### src/rtl/rain_pkg.sv
// Shared types and constants for the multi-channel rain gauge.
// Also holds the per-iteration BCD digit adjustment used by the converter.
package rain_pkg;

    localparam int unsigned DIGITS                = 5;
    localparam int unsigned BCD_W                 = DIGITS * 4;
    localparam int unsigned DEF_MAX_X100          = 99999;
    localparam int unsigned BIN_W                 = $clog2(DEF_MAX_X100 + 1);
    localparam int unsigned DEF_DEBOUNCE_CYCLES   = 820;
    localparam int unsigned DEF_MM_X100_PER_PULSE = 28;

    typedef logic [3:0] bcd_digit_t;

    typedef enum logic [1:0] {
        IDLE,
        LOAD,
        SHIFT,
        DONE
    } conv_state_t;

    // Double-dabble correction: every digit >= 5 gets +3 before the shift.
    function automatic logic [BCD_W-1:0] dd_adjust(input logic [BCD_W-1:0] v);
        logic [BCD_W-1:0] r;
        r = v;
        for (int i = 0; i < int'(DIGITS); i++) begin
            if (v[i*4 +: 4] >= 4'd5) begin
                r[i*4 +: 4] = v[i*4 +: 4] + 4'd3;
            end
        end
        return r;
    endfunction

endpackage

### src/rtl/rain_channel.sv
// One sensor channel: pin synchroniser, falling-edge detect, debounce
// lock-out and a saturating pulse counter with sticky overflow.
module rain_channel
    import rain_pkg::*;
#(
    parameter int unsigned COUNT_W         = 16,
    parameter int unsigned DEBOUNCE_CYCLES = DEF_DEBOUNCE_CYCLES
) (
    input  logic               Clock,
    input  logic               Reset,
    input  logic               clear,
    input  logic               rain_n,
    output logic [COUNT_W-1:0] count,
    output logic               overflow
);

    localparam int unsigned LOCK_W = (DEBOUNCE_CYCLES > 0) ? $clog2(DEBOUNCE_CYCLES + 1) : 1;
    localparam logic [COUNT_W-1:0] COUNT_MAX = '1;

    logic [1:0]        sync;
    logic              prev;
    logic [LOCK_W-1:0] lock;
    logic              fall;

    assign fall = prev & ~sync[1];

    // Clear beats edge; an edge landing on a clear cycle is discarded.
    always_ff @(posedge Clock or posedge Reset) begin
        if (Reset) begin
            sync     <= 2'b11;
            prev     <= 1'b1;
            lock     <= '0;
            count    <= '0;
            overflow <= 1'b0;
        end else begin
            sync <= {sync[0], rain_n};
            prev <= sync[1];
            if (clear) begin
                lock     <= '0;
                count    <= '0;
                overflow <= 1'b0;
            end else if (fall && (lock == '0)) begin
                lock <= LOCK_W'(DEBOUNCE_CYCLES);
                if (count == COUNT_MAX) begin
                    overflow <= 1'b1;
                end else begin
                    count <= count + 1'b1;
                end
            end else if (lock != '0) begin
                lock <= lock - 1'b1;
            end
        end
    end

endmodule

### src/rtl/rain_gauge_mc.sv
// Multi-channel rain gauge: per-channel pulse counters plus a sequential
// double-dabble converter presenting the selected channel as ddd.dd mm BCD.
module rain_gauge_mc
    import rain_pkg::*;
#(
    parameter int unsigned NUM_CH            = 4,
    parameter int unsigned COUNT_W           = 16,
    parameter int unsigned DEBOUNCE_CYCLES   = DEF_DEBOUNCE_CYCLES,
    parameter int unsigned MM_X100_PER_PULSE = DEF_MM_X100_PER_PULSE,
    parameter int unsigned MAX_X100          = DEF_MAX_X100
) (
    input  logic                             Clock,
    input  logic                             Reset,
    input  logic                             nStart,
    input  logic [NUM_CH-1:0]                nClear,
    input  logic [NUM_CH-1:0]                nRain,
    input  logic [$clog2(NUM_CH)-1:0]        ch_sel,
    output logic [NUM_CH-1:0][COUNT_W-1:0]   pulse_count,
    output logic [NUM_CH-1:0]                overflow,
    output bcd_digit_t [DIGITS-1:0]          rain_bcd,
    output logic                             bcd_valid
);

    localparam int unsigned SEL_W  = $clog2(NUM_CH);
    localparam int unsigned PROD_W = COUNT_W + 5;
    localparam int unsigned ITER_W = $clog2(BIN_W + 1);

    for (genvar i = 0; i < int'(NUM_CH); i++) begin : g_ch
        rain_channel #(
            .COUNT_W         (COUNT_W),
            .DEBOUNCE_CYCLES (DEBOUNCE_CYCLES)
        ) u_ch (
            .Clock    (Clock),
            .Reset    (Reset),
            .clear    (~nStart | ~nClear[i]),
            .rain_n   (nRain[i]),
            .count    (pulse_count[i]),
            .overflow (overflow[i])
        );
    end

    // Out-of-range selects fall back to channel 0.
    logic [SEL_W-1:0] sel_ch;
    if (NUM_CH == (1 << SEL_W)) begin : g_sel_full
        assign sel_ch = ch_sel;
    end else begin : g_sel_clamp
        assign sel_ch = (ch_sel < SEL_W'(NUM_CH)) ? ch_sel : '0;
    end

    conv_state_t       state, state_d;
    logic [COUNT_W-1:0] snap_count, snap_count_d;
    logic [SEL_W-1:0]  snap_ch, snap_ch_d;
    logic [BIN_W-1:0]  bin, bin_d;
    logic [BCD_W-1:0]  bcd, bcd_d;
    logic [ITER_W-1:0] iter, iter_d;
    logic [BCD_W-1:0]  rain_bcd_d;
    logic              bcd_valid_d;

    logic [COUNT_W-1:0] live_count;
    logic               stale;
    logic [PROD_W-1:0]  product;
    logic [BIN_W-1:0]   sat_bin;
    logic [BCD_W-1:0]   bcd_adj;

    assign live_count = pulse_count[sel_ch];
    assign stale      = (live_count != snap_count) || (sel_ch != snap_ch);
    assign product    = PROD_W'(snap_count) * PROD_W'(MM_X100_PER_PULSE);
    assign sat_bin    = (product > PROD_W'(MAX_X100)) ? BIN_W'(MAX_X100) : product[BIN_W-1:0];
    assign bcd_adj    = dd_adjust(bcd);

    always_ff @(posedge Clock or posedge Reset) begin
        if (Reset) begin
            state      <= IDLE;
            snap_count <= '0;
            snap_ch    <= '0;
            bin        <= '0;
            bcd        <= '0;
            iter       <= '0;
            rain_bcd   <= '0;
            bcd_valid  <= 1'b1;
        end else begin
            state      <= state_d;
            snap_count <= snap_count_d;
            snap_ch    <= snap_ch_d;
            bin        <= bin_d;
            bcd        <= bcd_d;
            iter       <= iter_d;
            rain_bcd   <= rain_bcd_d;
            bcd_valid  <= bcd_valid_d;
        end
    end

    // Conversion runs to completion; a stale result is dropped and IDLE retriggers.
    always_comb begin
        state_d      = state;
        snap_count_d = snap_count;
        snap_ch_d    = snap_ch;
        bin_d        = bin;
        bcd_d        = bcd;
        iter_d       = iter;
        rain_bcd_d   = rain_bcd;
        bcd_valid_d  = bcd_valid;
        unique case (state)
            IDLE: begin
                if (stale) begin
                    snap_count_d = live_count;
                    snap_ch_d    = sel_ch;
                    bcd_valid_d  = 1'b0;
                    state_d      = LOAD;
                end
            end
            LOAD: begin
                bin_d   = sat_bin;
                bcd_d   = '0;
                iter_d  = '0;
                state_d = SHIFT;
            end
            SHIFT: begin
                bcd_d  = BCD_W'({bcd_adj, bin[BIN_W-1]});
                bin_d  = bin << 1;
                iter_d = iter + 1'b1;
                if (iter == ITER_W'(BIN_W - 1)) begin
                    state_d = DONE;
                end
            end
            DONE: begin
                rain_bcd_d  = bcd;
                bcd_valid_d = !stale;
                state_d     = IDLE;
            end
            default: state_d = IDLE;
        endcase
    end

endmodule
### config.mk
export PLATFORM = asap7
export DESIGN_NAME = rain_gauge_mc
export DESIGN_NICKNAME = d
export VERILOG_FILES = /design/src/rtl/rain_pkg.sv /design/src/rtl/rain_channel.sv /design/src/rtl/rain_gauge_mc.sv
export SDC_FILE = /design/constraint.sdc
export NUM_CORES = 1
export LEC_CHECK = 0
export ABC_AREA = 0
export BUFFER_PORTS_ARGS = -buffer_cell BUFx4_ASAP7_75t_R
export CORE_UTILIZATION = 35
export CORNER = TC
export DETAILED_ROUTE_END_ITERATION = 7
export GPL_TIMING_DRIVEN = 0
export MAX_ROUTING_LAYER = M5
export SETUP_SLACK_MARGIN = 20.0
export SLEW_MARGIN = 5
export SYNTH_ARGS = -nofsm -noshare
export SYNTH_HDL_FRONTEND = slang
export SYNTH_SLANG_ARGS = --single-unit
### constraint.sdc
# times in ps, capacitances in fF
create_clock -name Clock -period 1060 [get_ports Clock]
set_clock_uncertainty 10 [all_clocks]
set_input_delay 212 -clock Clock [delete_from_list [all_inputs] [get_ports Clock]]
set_output_delay 212 -clock Clock [all_outputs]
set_load 3 [all_outputs]
### asap7_excerpts/config.mk
# From asap7/config.mk (excerpt)
# A value set with ?= is a default, which the design's own settings replace.
export DONT_USE_CELLS          = *x1p*_ASAP7* *xp*_ASAP7*
export DONT_USE_CELLS          += SDF* ICG*
export IO_PLACER_H             ?= M4
export IO_PLACER_V             ?= M5
export MIN_ROUTING_LAYER       ?= M2
export MIN_CLK_ROUTING_LAYER   ?= M4
export MAX_ROUTING_LAYER       ?= M7
### asap7_excerpts/tech.lef
# From asap7/lef/asap7_tech_1x_201209.lef (excerpt)
LAYER M1
  TYPE ROUTING ;
  DIRECTION VERTICAL ;
  PITCH 0.036 ;
  WIDTH 0.018 ;
END M1
LAYER M2
  TYPE ROUTING ;
  DIRECTION HORIZONTAL ;
  WIDTH 0.018 ;
  PITCH 0.045 0.036 ;
END M2
LAYER M3
  TYPE ROUTING ;
  DIRECTION VERTICAL ;
  PITCH 0.036 ;
  WIDTH 0.018 ;
END M3
LAYER M4
  TYPE ROUTING ;
  DIRECTION HORIZONTAL ;
  PITCH 0.048 ;
  WIDTH 0.024 ;
END M4
LAYER M5
  TYPE ROUTING ;
  DIRECTION VERTICAL ;
  PITCH 0.048 ;
  WIDTH 0.024 ;
END M5
LAYER M6
  TYPE ROUTING ;
  DIRECTION HORIZONTAL ;
  PITCH 0.064 ;
  WIDTH 0.032 ;
END M6
LAYER M7
  TYPE ROUTING ;
  DIRECTION VERTICAL ;
  PITCH 0.064 ;
  WIDTH 0.032 ;
  TYPE ROUTING ;
  DIRECTION VERTICAL ;
END M7
# From asap7/lef/asap7sc7p5t_28_R_1x_220121a.lef (excerpt)
SITE asap7sc7p5t
  CLASS CORE ;
  SIZE 0.054 BY 0.270 ;
END asap7sc7p5t
### asap7_excerpts/setRC.tcl
# From asap7/setRC.tcl (excerpt)
# kohm/um and fF/um, for estimates until the routed wires are extracted.
set_layer_rc -layer M2 -resistance 4.62311E-02 -capacitance 1.84542E-01
set_layer_rc -layer M3 -resistance 3.63251E-02 -capacitance 1.53955E-01
set_layer_rc -layer M4 -resistance 2.03083E-02 -capacitance 1.89434E-01
set_layer_rc -layer M5 -resistance 1.93005E-02 -capacitance 1.71593E-01
set_layer_rc -layer M6 -resistance 1.18619E-02 -capacitance 1.76146E-01
set_layer_rc -layer M7 -resistance 1.25311E-02 -capacitance 1.47030E-01
set_wire_rc -signal -resistance 3.23151E-02 -capacitance 1.73323E-01
set_wire_rc -clock -resistance 5.13971E-02 -capacitance 1.44549E-01
### asap7_excerpts/cells.lib
/* Excerpt of the cell library that the flow read, with its values unchanged. It holds, for a
   selection of cell families, the type with the most instances after synthesis (run 1). It also
   covers part of the worst setup path after layout (run 1). Some of that path's arcs have their
   delay table, with only the index points near the path's slews and loads. Units and nominal
   conditions, the same in each file, are given once. Other cells, attributes and tables are
   omitted. */
/* asap7/lib/NLDM/asap7sc7p5t_INVBUF_RVT_TT_nldm_220122.lib.gz */
library (asap7sc7p5t_INVBUF_RVT_TT_nldm_211120) {
  delay_model : table_lookup;
  capacitive_load_unit (1,ff);
  leakage_power_unit : "1pW";
  time_unit : "1ps";
  voltage_unit : "1V";
  nom_temperature : 25;
  nom_voltage : 0.7;
  operating_conditions (PVT_0P7V_25C) {
    process : 1;
    temperature : 25;
    voltage : 0.7;
  }
  lu_table_template (delay_template_7x7_x1) {
    variable_1 : input_net_transition;
    variable_2 : total_output_net_capacitance;
  }
  cell (INVx1_ASAP7_75t_R) {
    area : 0.04374;
    leakage_power () {
      value : 51.1588;
    }
    pin (Y) {
      direction : output;
      function : "!A";
      timing () {
        related_pin : "A";
        timing_sense : negative_unate;
        timing_type : combinational;
        cell_rise (delay_template_7x7_x1) {
          index_1 ("20, 40, 80");
          index_2 ("5.76, 11.52");
          values ( \
            "32.4575, 55.0418", \
            "39.9619, 62.513", \
            "54.3196, 77.9532" \
          );
        }
      }
    }
    pin (A) {
      direction : input;
      capacitance : 0.619928;
    }
  }
}
/* asap7/lib/NLDM/asap7sc7p5t_OA_RVT_TT_nldm_211120.lib.gz */
library (asap7sc7p5t_OA_RVT_TT_nldm_211120) {
  lu_table_template (delay_template_7x7_x1) {
    variable_1 : input_net_transition;
    variable_2 : total_output_net_capacitance;
  }
  cell (OAI21x1_ASAP7_75t_R) {
    area : 0.11664;
    pin (Y) {
      direction : output;
      function : "(!A1 * !A2) + (!B)";
      timing () {
        related_pin : "A1";
        timing_sense : negative_unate;
        timing_type : combinational;
        cell_rise (delay_template_7x7_x1) {
          index_1 ("10, 20");
          index_2 ("0.72, 1.44, 2.88");
          values ( \
            "11.8486, 14.727, 20.4185", \
            "14.9952, 18.023, 23.7343" \
          );
        }
      }
    }
    pin (A1) {
      direction : input;
      capacitance : 1.1124;
    }
    pin (A2) {
      direction : input;
      capacitance : 0.952497;
    }
    pin (B) {
      direction : input;
      capacitance : 1.25069;
    }
  }
}
/* asap7/lib/NLDM/asap7sc7p5t_SEQ_RVT_TT_nldm_220123.lib */
library (asap7sc7p5t_SEQ_RVT_TT_nldm_220123) {
  lu_table_template (delay_template_7x7) {
    variable_1 : input_net_transition;
    variable_2 : total_output_net_capacitance;
  }
  cell (DFFASRHQNx1_ASAP7_75t_R) {
    area : 0.37908;
    leakage_power () {
      value : 288.555;
    }
    pin (QN) {
      direction : output;
      function : "IQN";
      timing () {
        related_pin : "CLK";
        timing_sense : non_unate;
        timing_type : rising_edge;
        cell_fall (delay_template_7x7) {
          index_1 ("5, 10, 20");
          index_2 ("2.88, 5.76");
          values ( \
            "67.2161, 80.6453", \
            "68.9454, 82.3745", \
            "72.3062, 85.7377" \
          );
        }
      }
    }
    pin (CLK) {
      direction : input;
      capacitance : 0.462899;
    }
    pin (D) {
      direction : input;
      capacitance : 0.561679;
    }
    pin (RESETN) {
      direction : input;
      capacitance : 0.73979;
    }
    pin (SETN) {
      direction : input;
      capacitance : 1.07945;
    }
    ff (IQN,IQNN) {
      clear : "!SETN";
      clocked_on : "CLK";
      next_state : "!D";
      preset : "!RESETN";
    }
  }
}
/* asap7/lib/NLDM/asap7sc7p5t_SIMPLE_RVT_TT_nldm_211120.lib.gz */
library (asap7sc7p5t_SIMPLE_RVT_TT_nldm_211120) {
  lu_table_template (delay_template_7x7_x1) {
    variable_1 : input_net_transition;
    variable_2 : total_output_net_capacitance;
  }
  cell (NAND2x1_ASAP7_75t_R) {
    area : 0.08748;
    leakage_power () {
      value : 91.2355;
    }
    pin (Y) {
      direction : output;
      function : "(!A) + (!B)";
    }
    pin (A) {
      direction : input;
      capacitance : 0.990183;
    }
    pin (B) {
      direction : input;
      capacitance : 0.990331;
    }
  }
  cell (OR5x1_ASAP7_75t_R) {
    area : 0.11664;
    pin (Y) {
      direction : output;
      function : "(A) + (B) + (C) + (D) + (E)";
      timing () {
        related_pin : "B";
        timing_sense : positive_unate;
        timing_type : combinational;
        cell_fall (delay_template_7x7_x1) {
          index_1 ("5, 10, 20");
          index_2 ("1.44, 2.88, 5.76, 11.52");
          values ( \
            "44.8073, 52.0783, 63.9474, 84.4972", \
            "45.8883, 53.1285, 65.0112, 85.5596", \
            "48.015, 55.2629, 67.1346, 87.6673" \
          );
        }
      }
    }
    pin (A) {
      direction : input;
      capacitance : 0.516661;
    }
    pin (B) {
      direction : input;
      capacitance : 0.469667;
    }
    pin (C) {
      direction : input;
      capacitance : 0.468006;
    }
    pin (D) {
      direction : input;
      capacitance : 0.468636;
    }
    pin (E) {
      direction : input;
      capacitance : 0.505944;
    }
  }
}
== The excerpt's cells in the synthesized netlist (run 1) ==
{| class="wikitable"
|+ Instances and area
! library cell !! number !! area of all instances (sq um)
|-
| DFFASRHQNx1 || 203 || 76.953
|-
| INVx1 || 162 || 7.086
|-
| NAND2x1 || 106 || 9.273
|-
| OAI21x1 || 49 || 5.715
|-
| OR5x1 || 9 || 1.050
|-
| types not in the excerpt (39) || 778 || 83.310
|-
| all cells || 1307 || 183.387
|}

== Slew, load and delay along the final worst setup path (run 1) ==
Extracted parasitics: loads include the wires, and delays are computed at the effective capacitance, not at the whole load.

* Kind: reg2reg
* Launch clock arrival: 83.7 ps

{| class="wikitable"
|+ Arcs
! library cell !! timing arc !! edges !! wire delay to the input (ps) !! input slew (ps) !! load capacitance (fF) !! arc delay (ps) !! arrival at the output (ps)
|-
| DFFASRHQNx1 || CLK->QN || rise->fall || 0.0 || 15.3 || 4.22 || 76.8 || 160.4
|-
| INVx1 || A->Y || fall->rise || 0.3 || 48.8 || 7.39 || 49.3 || 210.1
|-
| FAx1 || B->SN || rise->fall || 0.6 || 74.2 || 4.25 || 123.6 || 334.2
|-
| FAx1 || B->CON || fall->rise || 0.4 || 126.6 || 1.73 || 61.0 || 395.6
|-
| INVx1 || A->Y || rise->fall || 0.1 || 72.6 || 2.33 || 28.1 || 423.9
|-
| MAJx2 || C->Y || fall->fall || 0.1 || 32.8 || 1.96 || 36.1 || 460.1
|-
| OA211x2 || A2->Y || fall->fall || 0.2 || 16.4 || 0.65 || 32.6 || 492.9
|-
| OA211x2 || A2->Y || fall->fall || 0.1 || 12.7 || 1.64 || 34.2 || 527.1
|-
| OA211x2 || A1->Y || fall->fall || 0.1 || 16.1 || 0.51 || 31.8 || 559.0
|-
| OR5x1 || B->Y || fall->fall || 0.0 || 12.3 || 3.15 || 54.5 || 613.6
|-
| OA31x2 || A1->Y || fall->fall || 0.4 || 34.4 || 2.05 || 31.5 || 645.5
|-
| OR4x1 || D->Y || fall->fall || 0.2 || 15.8 || 2.44 || 47.3 || 693.0
|-
| BUFx6f || A->Y || fall->fall || 0.1 || 26.6 || 9.53 || 27.4 || 720.5
|-
| OAI21x1 || A1->Y || fall->rise || 1.0 || 17.5 || 0.71 || 14.1 || 735.7
|}

* Arrival: 735.8 ps
* Required time: 1111.3 ps
* Slack: 375.5 ps

==> summary.md, run 1 <==
• **CTS tree** built
• **IR drop worst, VDD** 3400 uV
• **CP arrival** 736 ps
• **Mean Syn Cell Area** 0.140 um^2
• **fin. max-slew vios** 0
• **GR Overflow Total** 0
• **via-per-instance ratio** 7.15
• **hold bufs inserted after CTS** 0
• **wire length of the first global-routing pass** 6.12 mm
• **Buffers on Ports** 99
• **count of final hold-check violations** 0
• **number of global-route vias before repair** 11900
• **setup violators final** 0
• **deepest clock path buffer count** 3
• **Final #Nets** 1654
• **terminus of the critical flop-to-flop path** bin[13]
• **number of warnings issued by yosys** 1
• **Critical Path Sink** bin[13]
• **largest cells by area after synthesis** DFFASRHQNx1, NAND2x1, OA21x2, XNOR2x2, AO21x1
• **R2R setup slack** 376 ps
• **cells on worst reg2reg path** 13
• **core area** 518 um^2
• **number of CTS-inserted buffers** 14
• **Most Used Layer, Global Route** M2
• **count of buffers added by post-CTS timing repair for setup** 0
• **number of DRC violations after detailed-routing iteration 0** 314
• **Die Width** 24.9 um
• **Largest delay share family, worst path** adder cells
• **count of pins on the block boundary** 102
• **startpoint of the most critical setup path** snap_count[3]
• **status** finished clean
• **sort of element at the end of the critical path** register
• **stage delay of the slowest cell on the critical path** 124 ps
• **die area** 620 um^2
• **placed wire-length estimate after detailed placement** 2.92 mm
• **DR pass1 iterations** 4
• **placer congestion estimate** 0.615
• **DRT antenna net count** 0
• **total buffers and inverters traversed by the critical path** 3
• **leakage dissipation** 158 nW
• **series of cell instances along the critical path** INVx1 -> FAx1 -> FAx1 -> INVx1 -> MAJx2 -> OA211x2 -> OA211x2 -> OA211x2 -> OR5x1 -> OA31x2 -> OR4x1 -> BUFx6f -> OAI21x1
• **total wire length** 3.84 mm
• **final clock period utilization by the worst path** 64.6%
• **total track usage** 9.77%
• **cell with the most instances after synthesis** DFFASRHQNx1
• **worst setup slack before clock tree synthesis** 375 ps
• **setup repair after global routing missed its margin** no
• **overall power after layout** 1.63 mW
• **top-area cell type share of the netlist area** 42.0%
• **Crit path top cell by count** OA211x2
• **source-to-sink clock delay at the later pin of the worst-skew pair** 86 ps
• **slowest CP cell** FAx1
• **maximum level of the CTS H-tree** 1
• **Post-Route Utilization** 41.5%
• **data required time at the worst endpoint** 1111 ps
• **pin count of the biggest net entering global routing** 53
• **class of the tightest hold or removal check** reg -> reg
• **ant diodes** 0
• **relative slew slack** 52.0%
• **fraction of layout cells with a size suffix above 1** 31.1%
• **Yosys reg bits** 203
• **Resized cells post-CTS** 0
• **M4 routing resource usage after global routing** 1.55%
• **total via count after detailed routing** 12900
• **initial standard-cell utilization of the core** 35.4%
• **kind of start point of the critical path** register
• **fraction of registers with async set or reset after synthesis** 100%
• **synth cell count leaders** DFFASRHQNx1, INVx1, NAND2x1
• **max frequency** 1460 MHz
• **count of unique library cells instantiated by Yosys** 44
• **fill cell total of the finished layout** 2515
• **number of maximum-capacitance constraint violations** 0
• **transition time of the tightest slew-check pin** 154 ps
• **average routed wire per standard cell** 2.13 um
• **cell row count** 84
• **M3 demand-to-capacity share in global routing** 15.6%
• **count of unresolved DRC violations after routing** 0
• **Worst R2R Start** snap_count[3]
• **cell area after synthesis** 183 um^2
• **clk sink count** 203
• **die height** 24.9 um
• **most frequently used flop master after synthesis** DFFASRHQNx1
• **M2 demand-to-capacity share in global routing** 18.4%
• **worst path setup slack after routing** 376 ps
• **cell depth of the worst setup path** 13
• **path type of the worst setup path** reg -> reg
• **hold path cells** 1
• **Reg clk slew, reported paths** 16 ps
• **register area share after synthesis** 42.0%
• **post-layout min period** 684 ps
• **Yosys top cell by area** DFFASRHQNx1
• **highest net fanout along the worst path** 10
• **post-synthesis cell count** 1307
• **PD cells** 7600 mW/mm^2
• **buffer type at the clock tree root** BUFx8
• **Syn-to-layout area delta** 17.2%
cell usage in the layout, fill, tap and decap left out, drive strengths merged, types with 39 or more instances in the layout:
cell type,netlist,routed
AND2,62,62
AND3,57,57
AO21,88,88
BUF,70,193
DFFASRHQN,203,203
INV,162,164
NAND2,106,106
NOR2,54,54
OA21,87,87
OA211,39,39
OAI21,49,49
OR3,59,59
TIEHI,1,203
XNOR2,57,57
per-stage QoR:
stage	cell area [um^2]	TNS, ps	hold WS, ps	cells
floorplan	192	0	36.6	1509
global placement	207	-3208	37.7	1776
detailed placement	209	0	37.4	1780
CTS	215	0	36.9	1804
global route	215	0	38.0	1804
finish	215	0	36.5	1804
power breakdown:
| group | internal [mW] | switching (mW) |
|---|---|---|
| registers | 0.272 | 0.0559 |
| clock network | 0.101 | 0.0866 |
| logic | 0.556 | 0.561 |
logic make-up after synthesis:
family,synth area share (%)
compound gates,21.6
xor+xnor,6.32
fa+ha+maj,2.02
buf+inv,6.78
flops,42.0
other cells,0.0239
simple gates,21.3
layout make-up:
cell class / count / area [um^2] / area share (%)
Clock inverter: 4 / 0.904 / 0.421
Buffer: 70 / 5.35 / 2.49
Inverter: 162 / 7.13 / 3.32
Sequential cell: 203 / 77.0 / 35.8
Tie cell: 203 / 8.88 / 4.13
Tap cell: 168 / 4.90 / 2.28
Timing Repair Buffer: 103 / 11.9 / 5.52
Clock buffer: 20 / 4.99 / 2.32
Multi-Input combinational cell: 871 / 94.0 / 43.7
per-layer routing:
layer	part of all wire, %	wire (um)
M7	0	0
M6	0	0
M5	1.6	60
M4	6.9	264
M3	50	1920
M2	41	1590
registers in the layout, indices dropped and copies added (netlist names):
name,flops
bcd,20
bcd_valid,1
bin,17
g_ch.u_ch.count,64
g_ch.u_ch.lock,40
g_ch.u_ch.overflow,4
g_ch.u_ch.prev,4
g_ch.u_ch.sync,8
iter,5
rain_bcd,20
snap_ch,2
snap_count,16
state,2
worst min path at each step:
stage | startpoint | end | slack, ps
4_1_cts | g_ch[1].u_ch.sync[0] | g_ch[1].u_ch.sync[1] | 37
3_5_place_dp | g_ch[1].u_ch.sync[0] | g_ch[1].u_ch.sync[1] | 37
3_3_place_gp | g_ch[2].u_ch.sync[0] | g_ch[2].u_ch.sync[1] | 38
5_1_grt | g_ch[1].u_ch.sync[0] | g_ch[1].u_ch.sync[1] | 38
2_1_floorplan | g_ch[0].u_ch.sync[0] | g_ch[0].u_ch.sync[1] | 37
6_report | g_ch[1].u_ch.sync[0] | g_ch[1].u_ch.sync[1] | 37
worst register-to-register path, stage delays in order, from the launching register on:
cell	delay (ps)
DFFASRHQNx1	77
INVx1	50
FAx1	124
FAx1	61
INVx1	28
MAJx2	36
OA211x2	33
OA211x2	34
OA211x2	32
OR5x1	55
OA31x2	32
OR4x1	48
BUFx6f	28
OAI21x1	15
No activity file was read; power rests on OpenSTA's default activity.
==> run 2: changes to the inputs <==
ABC_AREA = 1   (was 0)
clock period = 610 ps   (was 1060 ps; I/O delays follow)
==> run 2 against run 1 <==
Compared with the run above: first-iteration DRC count is 15% lower; core utilization is 0.27 points lower; register-to-register slack worse by 330 ps; synthesized cell count is 8.6% higher; final area is 4.4% higher; via count is 1.2% higher; setup slack worse by 330 ps.
==> summary.md, run 2 <==
• **fraction of layout cells with a size suffix above 1** 25.8%
• **post-layout min period** 561 ps
• **final clock period utilization by the worst path** 91.9%
• **most frequently used flop master after synthesis** DFFASRHQNx1
• **hold path cells** 1
• **setup repair after global routing missed its margin** no
• **sort of element at the end of the critical path** register
• **placed wire-length estimate after detailed placement** 3.09 mm
• **number of warnings issued by yosys** 1
• **initial standard-cell utilization of the core** 35.5%
• **Buffers on Ports** 100
• **cells on worst reg2reg path** 14
• **DRT antenna net count** 0
• **DRT M2 WL** 1.61 mm
• **most frequent cells in the layout** INVx1, DFFASRHQNx1, TIEHIx1
• **fraction of the mapped netlist area in compound gates** 19.6%
• **highest net fanout along the worst path** 7
• **total wire length** 3.96 mm
• **pin count of the biggest net entering global routing** 66
• **die height** 25.5 um
• **hold path endpoint** g_ch[0].u_ch.sync[1]
• **sum of M3 wire segment lengths after detailed routing** 1.99 mm
• **path type of the worst setup path** reg -> reg
• **Post-Route Utilization** 41.2%
• **register containing the most flip-flops in the final layout** g_ch.u_ch.count
• **cell area after synthesis** 193 um^2
• **count of unique library cells instantiated by Yosys** 45
• **IR drop worst, VDD** 3710 uV
• **adder-cell share of the synthesized area** 1.44%
• **area fraction in and, or, nand and nor cells after synthesis** 24.0%
• **combinational family with the most area after synthesis** simple AND/OR/NAND/NOR gates
• **source-to-sink clock delay at the later pin of the worst-skew pair** 85 ps
• **relative slew slack** 47.2%
• **buffer type at the clock tree root** BUFx8
• **R2R setup slack** 49 ps
• **Top Registers** g_ch.u_ch.count (64), g_ch.u_ch.lock (40)
• **clk sink count** 203
• **register area** 77.0 um^2
• **Resized cells post-CTS** 0
• **count of final hold-check violations** 0
• **setup violators final** 0
• **Yosys reg bits** 203
• **post-synthesis cell count** 1420
• **CTS tree** built
• **cell with the most instances after synthesis** INVx1
• **maximum level of the CTS H-tree** 1
• **number of global-route vias before repair** 12000
• **hold bufs inserted after CTS** 0
• **Yosys top cell by area** DFFASRHQNx1
• **Reg clk slew, reported paths** 16 ps
• **cell row count** 86
• **sum of negative setup slack** 0 ps
• **placer congestion estimate** 0.649
• **terminus of the critical flop-to-flop path** bin[4]
• **ant diodes** 0
• **Final #Nets** 1768
• **count of placed standard cells including taps** 1897
• **fraction of registers with async set or reset after synthesis** 100%
• **number of CTS-inserted buffers** 14
• **most frequent standard cell in the layout excluding fill and tap cells** INVx1
• **Worst R2R Start** snap_count[13]
• **leakage dissipation** 167 nW
• **count of unresolved DRC violations after routing** 0
• **total track usage** 9.68%
• **PD cells** 10400 mW/mm^2
• **Hold Startpoint** g_ch[0].u_ch.sync[0]
• **deepest clock path buffer count** 3
• **fin. max-slew vios** 0
• **transition time of the tightest slew-check pin** 169 ps
• **register area share after synthesis** 39.8%
• **placement-stage cell area** 219 um^2
• **total length of routed M4 wires** 296 um
• **multi-input gate area in the final layout** 101 um^2
• **CP arrival** 611 ps
• **count of pins on the block boundary** 102
• **average routed wire per standard cell** 2.06 um
• **Die Width** 25.5 um
• **status** finished clean
• **Syn-to-layout area delta** 16.1%
• **DR pass1 iterations** 4
• **total via count after detailed routing** 13000
• **via-per-instance ratio** 6.79
• **number of maximum-capacitance constraint violations** 0
• **Mean Syn Cell Area** 0.136 um^2
• **number of DRC violations after detailed-routing iteration 0** 266
• **wire length of the first global-routing pass** 6.29 mm
• **kind of start point of the critical path** register
• **count of buffers added by post-CTS timing repair for setup** 0
• **synth cell count leaders** INVx1, DFFASRHQNx1, NAND2x1
• **core area** 544 um^2
• **fill cell total of the finished layout** 2682
• **max frequency** 1780 MHz
• **data required time at the worst endpoint** 661 ps
• **post-route cell area** 224 um^2
• **GR Overflow Total** 0
• **post-synthesis xor/xnor area fraction** 7.14%
• **post-route insts no fill** 1922
• **largest cells by area after synthesis** DFFASRHQNx1, NAND2x1, OAI21x1, NOR2x1, XOR2x2
• **class of the tightest hold or removal check** reg -> reg
• **die area** 650 um^2
• **max reg flops** 64
• **top-area cell type share of the netlist area** 39.8%
run 2: changes by cell type after synthesis, sizes merged, moves of 22 or more:
cell	delta
OR3	-37
OR2	-22
OA21	-70
INV	+70
XOR2	+55
NAND2	+76
XNOR2	-41
NOR2	+92
OAI21	+72
run 2: worst max-delay path: stages (launching register included):
cell and delay, ps:
DFFASRHQNx1 86, INVx1 43, FAx1 92, XNOR2x2 60
NAND2x1 29, NOR2x1 22, AOI21x1 17, OAI21x1 14
XOR2x2 35, NOR2x1 14, INVx1 15, NOR3x1 19
NAND2x1 24, AOI21x1 36, AOI21x1 21
run 2: layer usage:
layer  global-route usage, %  up-vias  part of all wire, %
M5                      1.07        0                  1.7
M6                         -        0                    0
M3                      15.6      560                   50
M1                         -     4966                    -
M7                         -        -                    0
M2                      17.8     7459                   41
M4                      1.67       63                  7.5
run 2: report_power, final:
group / switching, mW / total, mW / internal, mW
logic: 0.834 / 1.48 / 0.643
registers: 0.0855 / 0.525 / 0.439
clock network: 0.154 / 0.332 / 0.178
run 2: kinds of logic after synthesis:
group | count (synthesis)
fa+ha+maj | 14
simple gates | 493
other cells | 1
compound gates | 341
xor+xnor | 86
buf+inv | 282
flops | 203
run 2: layout make-up:
| type | count | share of cell area (%) |
|---|---|---|
| repair buffers | 104 | 5.17 |
| inverters | 232 | 4.77 |
| tie cells | 203 | 3.96 |
| well taps | 172 | 2.24 |
| clock buffers | 18 | 2.22 |
| flip-flops and latches | 203 | 34.3 |
| multi-input cells | 934 | 44.9 |
| plain buffers | 50 | 2.11 |
| clock inverters | 6 | 0.267 |
run 2: metrics by stage:
step | power (mW) | worst slack [ps] | hold WS, ps
floorplan | 1.85 | 80.7 | 36.6
global placement | 2.00 | -110 | 37.0
detailed placement | 2.01 | 25.6 | 38.1
CTS | 2.35 | 27.0 | 32.1
global route | 2.45 | 23.0 | 30.1
finish | 2.33 | 49.4 | 34.0
run 2: how the worst max path moves through the flow:
stage,from,endpoint
finish,snap_count[13],bin[4]
global route,snap_count[13],bin[4]
CTS,snap_count[3],bin[7]
detailed placement,snap_count[4],bin[7]
global placement,Reset,g_ch[2].u_ch.sync[0]
floorplan,Reset,bcd_valid
